<file path="config.mk">
export PLATFORM = asap7
export DESIGN_NAME = multicycle_control
export DESIGN_NICKNAME = d
export VERILOG_FILES = /design/src/rtl/riscv_pkg.sv /design/src/rtl/mem_watchdog.sv /design/src/rtl/multicycle_control.sv
export SDC_FILE = /design/constraint.sdc
export NUM_CORES = 1
export LEC_CHECK = 0
export BUFFER_PORTS_ARGS = -buffer_cell BUFx2_ASAP7_75t_R
export CAP_MARGIN = 20
export CORE_MARGIN = 0.75
export CORE_UTILIZATION = 40
export CORNER = BC
export CTS_BUF_LIST = BUFx16f_ASAP7_75t_R
export DETAILED_ROUTE_END_ITERATION = 6
export GPL_ROUTABILITY_DRIVEN = 1
export PLACE_DENSITY = 0.65
export SETUP_SLACK_MARGIN = 20.0
export SLEW_MARGIN = 10
export SYNTH_ARGS = -nofsm -noshare
export SYNTH_HDL_FRONTEND = slang
export SYNTH_SLANG_ARGS = --single-unit
export TNS_END_PERCENT = 20
</file>
<file path="constraint.sdc">
# times in ps, capacitances in fF
create_clock -name clk -period 150 [get_ports clk]
set_input_delay 7.5 -clock clk [delete_from_list [all_inputs] [get_ports clk]]
set_output_delay 7.5 -clock clk [all_outputs]
set_load 5 [all_outputs]
</file>
<file path="src/rtl/riscv_pkg.sv">
// Shared encodings for the multi-cycle RV32I subset controller and its datapath muxes.
package riscv_pkg;

    localparam logic [6:0] OP_R      = 7'b0110011;
    localparam logic [6:0] OP_I      = 7'b0010011;
    localparam logic [6:0] OP_LOAD   = 7'b0000011;
    localparam logic [6:0] OP_STORE  = 7'b0100011;
    localparam logic [6:0] OP_BRANCH = 7'b1100011;

    typedef enum logic [3:0] {
        FETCH    = 4'd0,
        DECODE   = 4'd1,
        EXEC_R   = 4'd2,
        EXEC_I   = 4'd3,
        ALU_WB   = 4'd4,
        MEM_ADDR = 4'd5,
        MEM_RD   = 4'd6,
        MEM_WB   = 4'd7,
        MEM_WR   = 4'd8,
        BRANCH   = 4'd9,
        HALT     = 4'd10
    } state_t;

    typedef enum logic [1:0] {
        SRC_A_PC     = 2'b00,
        SRC_A_OLD_PC = 2'b01,
        SRC_A_RS1    = 2'b10
    } alu_src_a_t;

    typedef enum logic [1:0] {
        SRC_B_RS2  = 2'b00,
        SRC_B_IMM  = 2'b01,
        SRC_B_FOUR = 2'b10
    } alu_src_b_t;

    typedef enum logic [1:0] {
        ALU_ADD    = 2'b00,
        ALU_SUB    = 2'b01,
        ALU_RFUNCT = 2'b10,
        ALU_IFUNCT = 2'b11
    } alu_op_t;

    typedef enum logic [1:0] {
        RES_ALU     = 2'b00,
        RES_ALU_OUT = 2'b01,
        RES_MEM     = 2'b10
    } result_src_t;

endpackage

</file>
<file path="src/rtl/mem_watchdog.sv">
// Counts consecutive stalled memory request cycles; pulses expire on the
// last allowed stall cycle unless ready arrives in that same cycle.
module mem_watchdog
    import riscv_pkg::*;
#(
    parameter int TIMEOUT = 16
) (
    input  logic clk,
    input  logic rst_n,
    input  logic req,
    input  logic ready,
    output logic expire
);

    localparam int CNT_W = (TIMEOUT > 0) ? $clog2(TIMEOUT + 1) : 1;
    localparam logic [CNT_W-1:0] LAST = (TIMEOUT > 0) ? CNT_W'(TIMEOUT - 1) : '0;

    logic [CNT_W-1:0] count;

    // The TIMEOUT-th stalled cycle is the one in which count still reads TIMEOUT-1.
    assign expire = (TIMEOUT > 0) && req && !ready && (count == LAST);

    // Stall counter: clears whenever the request completes or is not active.
    always_ff @(posedge clk or negedge rst_n) begin
        if (!rst_n) begin
            count <= '0;
        end else if (!req || ready) begin
            count <= '0;
        end else if (!expire) begin
            count <= count + CNT_W'(1);
        end
    end

endmodule

</file>
<file path="src/rtl/multicycle_control.sv">
// Multi-cycle sequencing controller for the RV32I subset (R, I-ALU, LW, SW, BEQ).
//
// state    | meaning
// ---------+-----------------------------------------------------------
// FETCH    | read instruction at PC, PC <= PC + 4 when memory answers
// DECODE   | branch target (old_pc + imm) into alu_out, dispatch opcode
// EXEC_R   | rs1 op rs2
// EXEC_I   | rs1 op imm
// ALU_WB   | write alu_out to rd
// MEM_ADDR | rs1 + imm into alu_out
// MEM_RD   | load from alu_out address, wait for ready
// MEM_WB   | write load data to rd
// MEM_WR   | store to alu_out address, wait for ready
// BRANCH   | compare rs1/rs2, take target from alu_out on zero
// HALT     | unsupported opcode or memory timeout, wait for reset
module multicycle_control
    import riscv_pkg::*;
#(
    parameter int TIMEOUT = 16,
    parameter int STATE_W = 4
) (
    input  logic               clk,
    input  logic               rst_n,
    input  logic [6:0]         opcode,
    input  logic               zero,
    input  logic               mem_ready,
    output logic               mem_req,
    output logic               mem_write,
    output logic               adr_src,
    output logic               ir_write,
    output logic               pc_write,
    output logic               reg_write,
    output logic [1:0]         alu_src_a,
    output logic [1:0]         alu_src_b,
    output logic [1:0]         alu_op,
    output logic [1:0]         result_src,
    output logic               illegal_instr,
    output logic               bus_error,
    output logic [STATE_W-1:0] state_o
);

    state_t      state;
    logic        req_raw, write_raw, ir_raw, pc_raw, reg_raw;
    alu_src_a_t  sel_a;
    alu_src_b_t  sel_b;
    alu_op_t     sel_op;
    result_src_t sel_res;
    logic        wd_expire;

    mem_watchdog #(.TIMEOUT(TIMEOUT)) u_watchdog (
        .clk    (clk),
        .rst_n  (rst_n),
        .req    (req_raw),
        .ready  (mem_ready),
        .expire (wd_expire)
    );

    // Output decode of the current state; FETCH and BRANCH enables also look at inputs.
    always_comb begin
        req_raw   = 1'b0;
        write_raw = 1'b0;
        adr_src   = 1'b0;
        ir_raw    = 1'b0;
        pc_raw    = 1'b0;
        reg_raw   = 1'b0;
        sel_a     = SRC_A_PC;
        sel_b     = SRC_B_RS2;
        sel_op    = ALU_ADD;
        sel_res   = RES_ALU;
        case (state)
            FETCH: begin
                req_raw = 1'b1;
                sel_b   = SRC_B_FOUR;
                ir_raw  = mem_ready;
                pc_raw  = mem_ready;
            end
            DECODE: begin
                sel_a = SRC_A_OLD_PC;
                sel_b = SRC_B_IMM;
            end
            EXEC_R: begin
                sel_a  = SRC_A_RS1;
                sel_op = ALU_RFUNCT;
            end
            EXEC_I: begin
                sel_a  = SRC_A_RS1;
                sel_b  = SRC_B_IMM;
                sel_op = ALU_IFUNCT;
            end
            ALU_WB: begin
                sel_res = RES_ALU_OUT;
                reg_raw = 1'b1;
            end
            MEM_ADDR: begin
                sel_a = SRC_A_RS1;
                sel_b = SRC_B_IMM;
            end
            MEM_RD: begin
                req_raw = 1'b1;
                adr_src = 1'b1;
            end
            MEM_WB: begin
                sel_res = RES_MEM;
                reg_raw = 1'b1;
            end
            MEM_WR: begin
                req_raw   = 1'b1;
                write_raw = 1'b1;
                adr_src   = 1'b1;
            end
            BRANCH: begin
                sel_a   = SRC_A_RS1;
                sel_op  = ALU_SUB;
                sel_res = RES_ALU_OUT;
                pc_raw  = zero;
            end
            default: ;
        endcase
    end

    // Reset gates the enables combinationally so a pending request drops at once.
    assign mem_req    = req_raw   & rst_n;
    assign mem_write  = write_raw & rst_n;
    assign ir_write   = ir_raw    & rst_n;
    assign pc_write   = pc_raw    & rst_n;
    assign reg_write  = reg_raw   & rst_n;
    assign alu_src_a  = sel_a;
    assign alu_src_b  = sel_b;
    assign alu_op     = sel_op;
    assign result_src = sel_res;
    assign state_o    = STATE_W'(state);

    // State sequencing and sticky error flags.
    always_ff @(posedge clk or negedge rst_n) begin
        if (!rst_n) begin
            state         <= FETCH;
            illegal_instr <= 1'b0;
            bus_error     <= 1'b0;
        end else begin
            case (state)
                FETCH: begin
                    if (mem_ready) begin
                        state <= DECODE;
                    end else if (wd_expire) begin
                        state     <= HALT;
                        bus_error <= 1'b1;
                    end
                end
                DECODE: begin
                    case (opcode)
                        OP_R:                state <= EXEC_R;
                        OP_I:                state <= EXEC_I;
                        OP_LOAD, OP_STORE:   state <= MEM_ADDR;
                        OP_BRANCH:           state <= BRANCH;
                        default: begin
                            state         <= HALT;
                            illegal_instr <= 1'b1;
                        end
                    endcase
                end
                EXEC_R, EXEC_I: state <= ALU_WB;
                ALU_WB:         state <= FETCH;
                MEM_ADDR:       state <= (opcode == OP_LOAD) ? MEM_RD : MEM_WR;
                MEM_RD: begin
                    if (mem_ready) begin
                        state <= MEM_WB;
                    end else if (wd_expire) begin
                        state     <= HALT;
                        bus_error <= 1'b1;
                    end
                end
                MEM_WB:         state <= FETCH;
                MEM_WR: begin
                    if (mem_ready) begin
                        state <= FETCH;
                    end else if (wd_expire) begin
                        state     <= HALT;
                        bus_error <= 1'b1;
                    end
                end
                BRANCH:         state <= FETCH;
                HALT:           state <= HALT;
                default:        state <= HALT;
            endcase
        end
    end

endmodule

</file>
==> flow_metrics.env, run 1 <==
export IMPL_cts_buffers=3
export IMPL_slew_headroom_pct=87.9
export IMPL_grt_pass1_wl_um=550
export IMPL_crit_path_top_delay_cell="DFFASRHQNx1"
export IMPL_tightest_slew_ps=38.8
export IMPL_grtUsageTotal_pct=8.60
export IMPL_syn_cell_area_um2=12.9
export IMPL_status="complete, but fails checks"
export IMPL_violations="negative setup slack"
export IMPL_r2r_start="state_o[2]"
export IMPL_grt_start_max_net_pins=12
export IMPL_arrival_ps=171
export IMPL_drc=0
export IMPL_dr_pass1_iters=4
export IMPL_clk_path_buf_depth=2
export IMPL_dieArea_um2=51.5
export IMPL_viasPerCell=5.96
export IMPL_skew_ps=1.01
export IMPL_clock_latency_ps=28
export IMPL_fin_ws_ps=-28.6
export IMPL_hp_class="input port to async pin"
export IMPL_numPortBuffers=30
export IMPL_drv_slew=0
export IMPL_rsz0062_at_grt="yes"
export IMPL_yosys_area_top_type="DFFASRHQNx1"
export IMPL_worst_setup_path_type="register to output pin"
export IMPL_yosys_warnings=1
export IMPL_syn_avg_cell_area_um2=0.129
export IMPL_drtIter0Drc=18
export IMPL_setup_viol=24
export IMPL_reg2reg_depth=6
export IMPL_grt_ovfl_total=0
export IMPL_yosysSeqAreaShare_pct=32.4
export IMPL_drtAntennaViolNets=0
export IMPL_ys_types=32
export IMPL_hold_viol=0
export IMPL_path_max_fanout=7
export IMPL_nets=187
export IMPL_dp_cells=201
export IMPL_root_buffer="BUFx16f"
export IMPL_h_tree_depth=1
export IMPL_rows=20
export IMPL_post_drt_wl_per_cell_um=1.58
export IMPL_min_period_ps=179
export IMPL_synth_top_area_share_pct=32.4
export IMPL_fp_dieH_um=7.18
export IMPL_initial_core_util_pct=42.1
export IMPL_startpoint="state_o[2]"
export IMPL_maxCapViolCount=0
export IMPL_cp_cell_sequence="BUFx6f -> AND3x4 -> AND2x4 -> AO32x1 -> AND2x4 -> BUFx6f"
export IMPL_cts_tree="built"
export IMPL_startpoint_type="register"
export IMPL_yosys_top_cells_area="DFFASRHQNx1, AND3x1, OA21x2, AND2x2, AO21x1"
export IMPL_fin_crit_sh_pct=119
export IMPL_mostFrequentLayoutCells="BUFx3, BUFx6f, BUFx2"
export IMPL_hpwlAfterDp_um=239
export IMPL_fmax_ghz=5.60
export IMPL_vdd_drop_max_v=0.0149
export IMPL_coreArea_um2=30.6
export IMPL_ys_dominant_reg_cell="DFFASRHQNx1"
export IMPL_first_global_vias=1247
export IMPL_end_kind="output pin"
export IMPL_vias=1282
export IMPL_diodes=0
export IMPL_ff2ff_setup_slack_ps=-24
export IMPL_cts_sinks=11
export IMPL_fin_area_um2=22.2
export IMPL_gp_congestion=0.500
export IMPL_die_w_um=7.18
export IMPL_syn_to_final_growth_pct=72.3
export IMPL_fin_cells=215
export IMPL_wl_m4_um=28
export IMPL_critical_path_max_stage_delay_ps=41
export IMPL_synthesis_instances=100
export IMPL_p_leak_nw=18.7
export IMPL_p_per_area_nw_per_um2=14900
export IMPL_io_pins=31
export IMPL_placed_area_um2=18.8
export IMPL_critPathRequiredTime_ps=143
export IMPL_final_common_cell="BUFx3"
export IMPL_drive_above_1_share_pct=58.9
export IMPL_r2r_end="state_o[2]"
export IMPL_m2_length_um=122
export IMPL_wirelength_um=340
export IMPL_wl_m3_um=175
export IMPL_clkSlewWorstSetupHoldPaths_ps=6
export IMPL_synth_seq_cells=11
export IMPL_synth_async_reset_ratio_pct=100
cells in the mapped netlist (all sizes together), types with 2 or more instances:
library cell and count:
AND3 11, DFFASRHQN 11, INV 10, AND2 9, OR3 9, OA21 7, AO21 6, BUF 5
NAND2 5, NOR2 5, AND4 3, AO32 3, OA211 2, OR2 2, OR4 2
critical path: cells and delay by family, from the launching register on:
family                 cells  cell delay (ps)
DFF                        1               41
AOI/OAI and AO/OA          1               22
buffers and inverters      2               31
and+or+nand+nor            3               48
flip-flops by register name (all words and copies together) (netlist names):
register,cells
state_o,4
illegal_instr,1
u_watchdog.count,5
bus_error,1
timing repair:
action | 4_1_cts | 5_1_grt
pin swaps | 15 | 6
setup buffers | 8 | 1
hold buffers | 1 | 0
resized for setup | 40 | 10
hold endpoints to repair | 11 | 0
setup endpoints to repair | 28 | 29
cell type report:
cell class,instances,area [µm²]
Tie cell,11,0.481
Multi-Input combinational cell,73,7.96
Clock buffer,3,0.962
Tap cell,40,1.17
Sequential cell,11,4.17
Fill cell,158,8.41
Clock inverter,1,0.0437
Inverter,10,0.598
Timing Repair Buffer,66,6.82
per-layer routing:
layer | global-route usage, % | vias to the layer above | share of wire [%]
M4 | 3.30 | 24 | 8.2
M5 | 3.07 | 0 | 4.4
M1 | - | 488 | -
M3 | 18.0 | 83 | 51
M6 | 0 | 0 | 0
M7 | 0 | - | 0
M2 | 17.6 | 687 | 36
where the power goes:
part | total [mW] | internal, mW | switching (mW)
sequential | 0.0697 | 0.0697 | 0
combinational | 0.0225 | 0.00905 | 0.0135
clock | 0.238 | 0.183 | 0.0543
total | 0.330 | 0.262 | 0.0677
worst max path at each step:
stage	end
floorplan	state_o[3]
global placement	state_o[2]
detailed placement	state_o[2]
CTS	pc_write
global route	result_src[0]
finish	pc_write
kinds of logic (layout without fill, tap and decap cells):
kind of cell,after synthesis,after routing,synth area share [%]
other,1,11,0.339
AOI/OAI and AO/OA,23,23,20.2
buffers and inverters,15,80,8.71
DFF,11,11,32.4
xor gates and xnor gates,2,2,2.49
and+or+nand+nor,48,48,35.9
stage by stage:
stage / util [%] / setup TNS, ps / total power, mW / setup WS, ps / hold slack [ps]
2_1_floorplan: - / -61.0 / 0.0793 / -17.2 / -9.40
5_1_grt: 72.5 / -494 / 0.336 / -32.5 / 2.91
6_report: 72.5 / -404 / 0.330 / -28.6 / 2.05
4_1_cts: 71.1 / -375 / 0.332 / -28.0 / 1.81
3_5_place_dp: 61.3 / -29.2 / 0.0924 / -8.50 / 13.5
3_3_place_gp: 61.3 / -13.9 / 0.0921 / -4.98 / 13.4
Note: power is estimated with default switching activity, not from simulation.
==> run 2, diff against run 1 <==
--- a/config.mk
+++ b/config.mk
@@ -14,3 +14,2 @@
 export DETAILED_ROUTE_END_ITERATION = 6
-export GPL_ROUTABILITY_DRIVEN = 1
 export PLACE_DENSITY = 0.65
--- a/constraint.sdc
+++ b/constraint.sdc
@@ -4,2 +4,2 @@
 set_output_delay 7.5 -clock clk [all_outputs]
-set_load 5 [all_outputs]
+set_load 0.5 [all_outputs]
==> run 2 against run 1 <==
The flow still finishes with violations (negative setup slack). Clock power about the same. Non-clock buffer count rose by 3. Clock-buffer cell count unchanged. Register-to-register slack better by 5 ps. Sequential share of layout area rose by 0.31 points.
==> flow_metrics.env, run 2 (synthesis gave the netlist of run 1 again) <==
export IMPL_r2r_end="state_o[2]"
export IMPL_status="complete, but fails checks"
export IMPL_drv_slew=0
export IMPL_violations="negative setup slack"
export IMPL_initial_core_util_pct=42.1
export IMPL_first_global_vias=1122
export IMPL_setup_viol=22
export IMPL_drtAntennaViolNets=0
export IMPL_root_buffer="BUFx16f"
export IMPL_rows=20
export IMPL_dieArea_um2=51.5
export IMPL_fmax_ghz=5.62
export IMPL_slew_headroom_pct=87.3
export IMPL_fin_cells=218
export IMPL_gp_congestion=0.494
export IMPL_multiInputGateArea_um2=8.02
export IMPL_path_max_fanout=4
export IMPL_wirelength_um=312
export IMPL_clkSlewWorstSetupHoldPaths_ps=6
export IMPL_cts_sinks=11
export IMPL_ff2ff_setup_slack_ps=-19
export IMPL_critical_path_max_stage_delay_ps=41
export IMPL_viasPerCell=5.50
export IMPL_largest_reg_flops=5
export IMPL_hold_path_end="state_o[0]"
export IMPL_drtIter0Drc=8
export IMPL_cts_buffers=3
export IMPL_cts_tree="built"
export IMPL_dr_pass1_iters=3
export IMPL_drc=0
export IMPL_reg2reg_depth=6
export IMPL_cp_cell_sequence="BUFx6f -> AND3x4 -> AND2x4 -> AO32x1 -> AND2x2 -> BUFx3"
export IMPL_clk_path_buf_depth=2
export IMPL_p_leak_nw=17.8
export IMPL_startpoint_type="register"
export IMPL_nets=190
export IMPL_h_tree_depth=1
export IMPL_fp_dieH_um=7.18
export IMPL_min_path_cells=3
export IMPL_vias=1199
export IMPL_grt_ovfl_total=0
export IMPL_drive_above_1_share_pct=60.1
export IMPL_dp_cells=199
export IMPL_skew_ps=0.845
export IMPL_post_drt_wl_per_cell_um=1.43
export IMPL_r2r_start="state_o[1]"
export IMPL_io_pins=31
export IMPL_final_common_cell="BUFx3"
export IMPL_power_uw=328
export IMPL_critPathRequiredTime_ps=143
export IMPL_min_period_ps=178
export IMPL_numPortBuffers=30
export IMPL_vdd_drop_max_v=0.0355
export IMPL_nFillCells=154
export IMPL_mostFrequentLayoutCells="BUFx3, BUFx2, DFFASRHQNx1, TIEHIx1, BUFx6f"
export IMPL_worst_setup_path_type="register to output pin"
export IMPL_regArea_um2=4.17
export IMPL_maxCapViolCount=0
export IMPL_regMostFlops="u_watchdog.count"
export IMPL_hpwlAfterDp_um=220
export IMPL_hold_viol=0
export IMPL_placed_area_um2=18.3
export IMPL_syn_to_final_growth_pct=69.5
export IMPL_fin_ws_ps=-28.0
export IMPL_grt_start_max_net_pins=12
export IMPL_clock_latency_ps=27
export IMPL_hp_class="input port to register"
export IMPL_hold_start="opcode[5]"
export IMPL_tightest_slew_ps=40.5
export IMPL_grt_pass1_wl_um=491
export IMPL_fin_crit_sh_pct=119
export IMPL_fin_area_um2=21.8
export IMPL_p_per_area_nw_per_um2=15000
export IMPL_diodes=0
export IMPL_dp_slack_ps=-10.5
export IMPL_die_w_um=7.18
export IMPL_end_kind="output pin"
export IMPL_coreArea_um2=30.6
export IMPL_arrival_ps=171
export IMPL_rsz0062_at_grt="yes"
export IMPL_grtUsageTotal_pct=7.45
export IMPL_crit_path_top_delay_cell="DFFASRHQNx1"
[run 2: cell count changes in the layout (fill, tap and decap cells not counted)]
| cell | delta |
|---|---|
| INVx2 | +1 |
| BUFx4f | +1 |
| NAND2x1 | -1 |
| BUFx6f | -11 |
| NAND2x2 | +1 |
| INVx3 | -1 |
| BUFx3 | +9 |
| BUFx2 | +4 |
[run 2: layout make-up]
class	instances	area share (%)
Timing Repair Buffer	69	29.4
Clock inverter	1	0.200
Clock buffer	3	4.41
Inverter	10	2.67
Tap cell	40	5.34
Sequential cell	11	19.1
Multi-Input combinational cell	73	36.7
Tie cell	11	2.20
[run 2: what timing repair did]
| action | CTS | global route |
|---|---|---|
| pin swaps | 19 | 11 |
| endpoints found under the setup margin | 27 | 27 |
| setup buffers | 8 | 5 |
| endpoints found under the hold margin | 11 | 0 |
| hold buffers | 2 | 0 |
| resized for setup | 17 | 14 |
[run 2: worst max-delay path, delay by kind of cell (launching register included)]
family	cells	cell delay, ps
compound gates	1	21
buf+inv	2	30
flops	1	41
simple gates	3	49
[run 2: how the worst max path moves through the flow]
stage | from | slack [ps] | to | depth (start not counted)
2_1_floorplan | u_watchdog.count[0] | -17 | state_o[3] | 5
3_3_place_gp | state_o[1] | -8 | state_o[2] | 5
3_5_place_dp | state_o[1] | -10 | state_o[2] | 5
4_1_cts | state_o[0] | -27 | pc_write | 6
5_1_grt | state_o[1] | -31 | reg_write | 5
6_report | state_o[0] | -28 | pc_write | 6
[run 2: per-layer routing]
| metal | global-route usage, % | wire (µm) | up-vias |
|---|---|---|---|
| M1 | - | - | 494 |
| M7 | 0 | 0 | - |
| M2 | 17.4 | 124 | 621 |
| M4 | 1.90 | 21 | 18 |
| M6 | 0 | 0 | 0 |
| M5 | 2.82 | 14 | 0 |
| M3 | 14.5 | 151 | 66 |
[run 2: stage by stage]
stage / TNS (ps) / hold WS, ps / utilization [%]
after floorplan: -60.2 / -9.40 / -
after global placement: -18.9 / 12.6 / 59.9
after detailed placement: -26.1 / 12.6 / 59.9
after CTS: -225 / 9.22 / 67.6
after global routing: -361 / 10.2 / 71.3
final: -268 / 9.38 / 71.3
[run 2: where the power goes]
part           total (mW)  leakage [nW]  switching [mW]  internal, mW
clock network       0.236         0.995          0.0528         0.183
registers          0.0697          1.18               0        0.0697
logic              0.0219          15.6          0.0130       0.00885
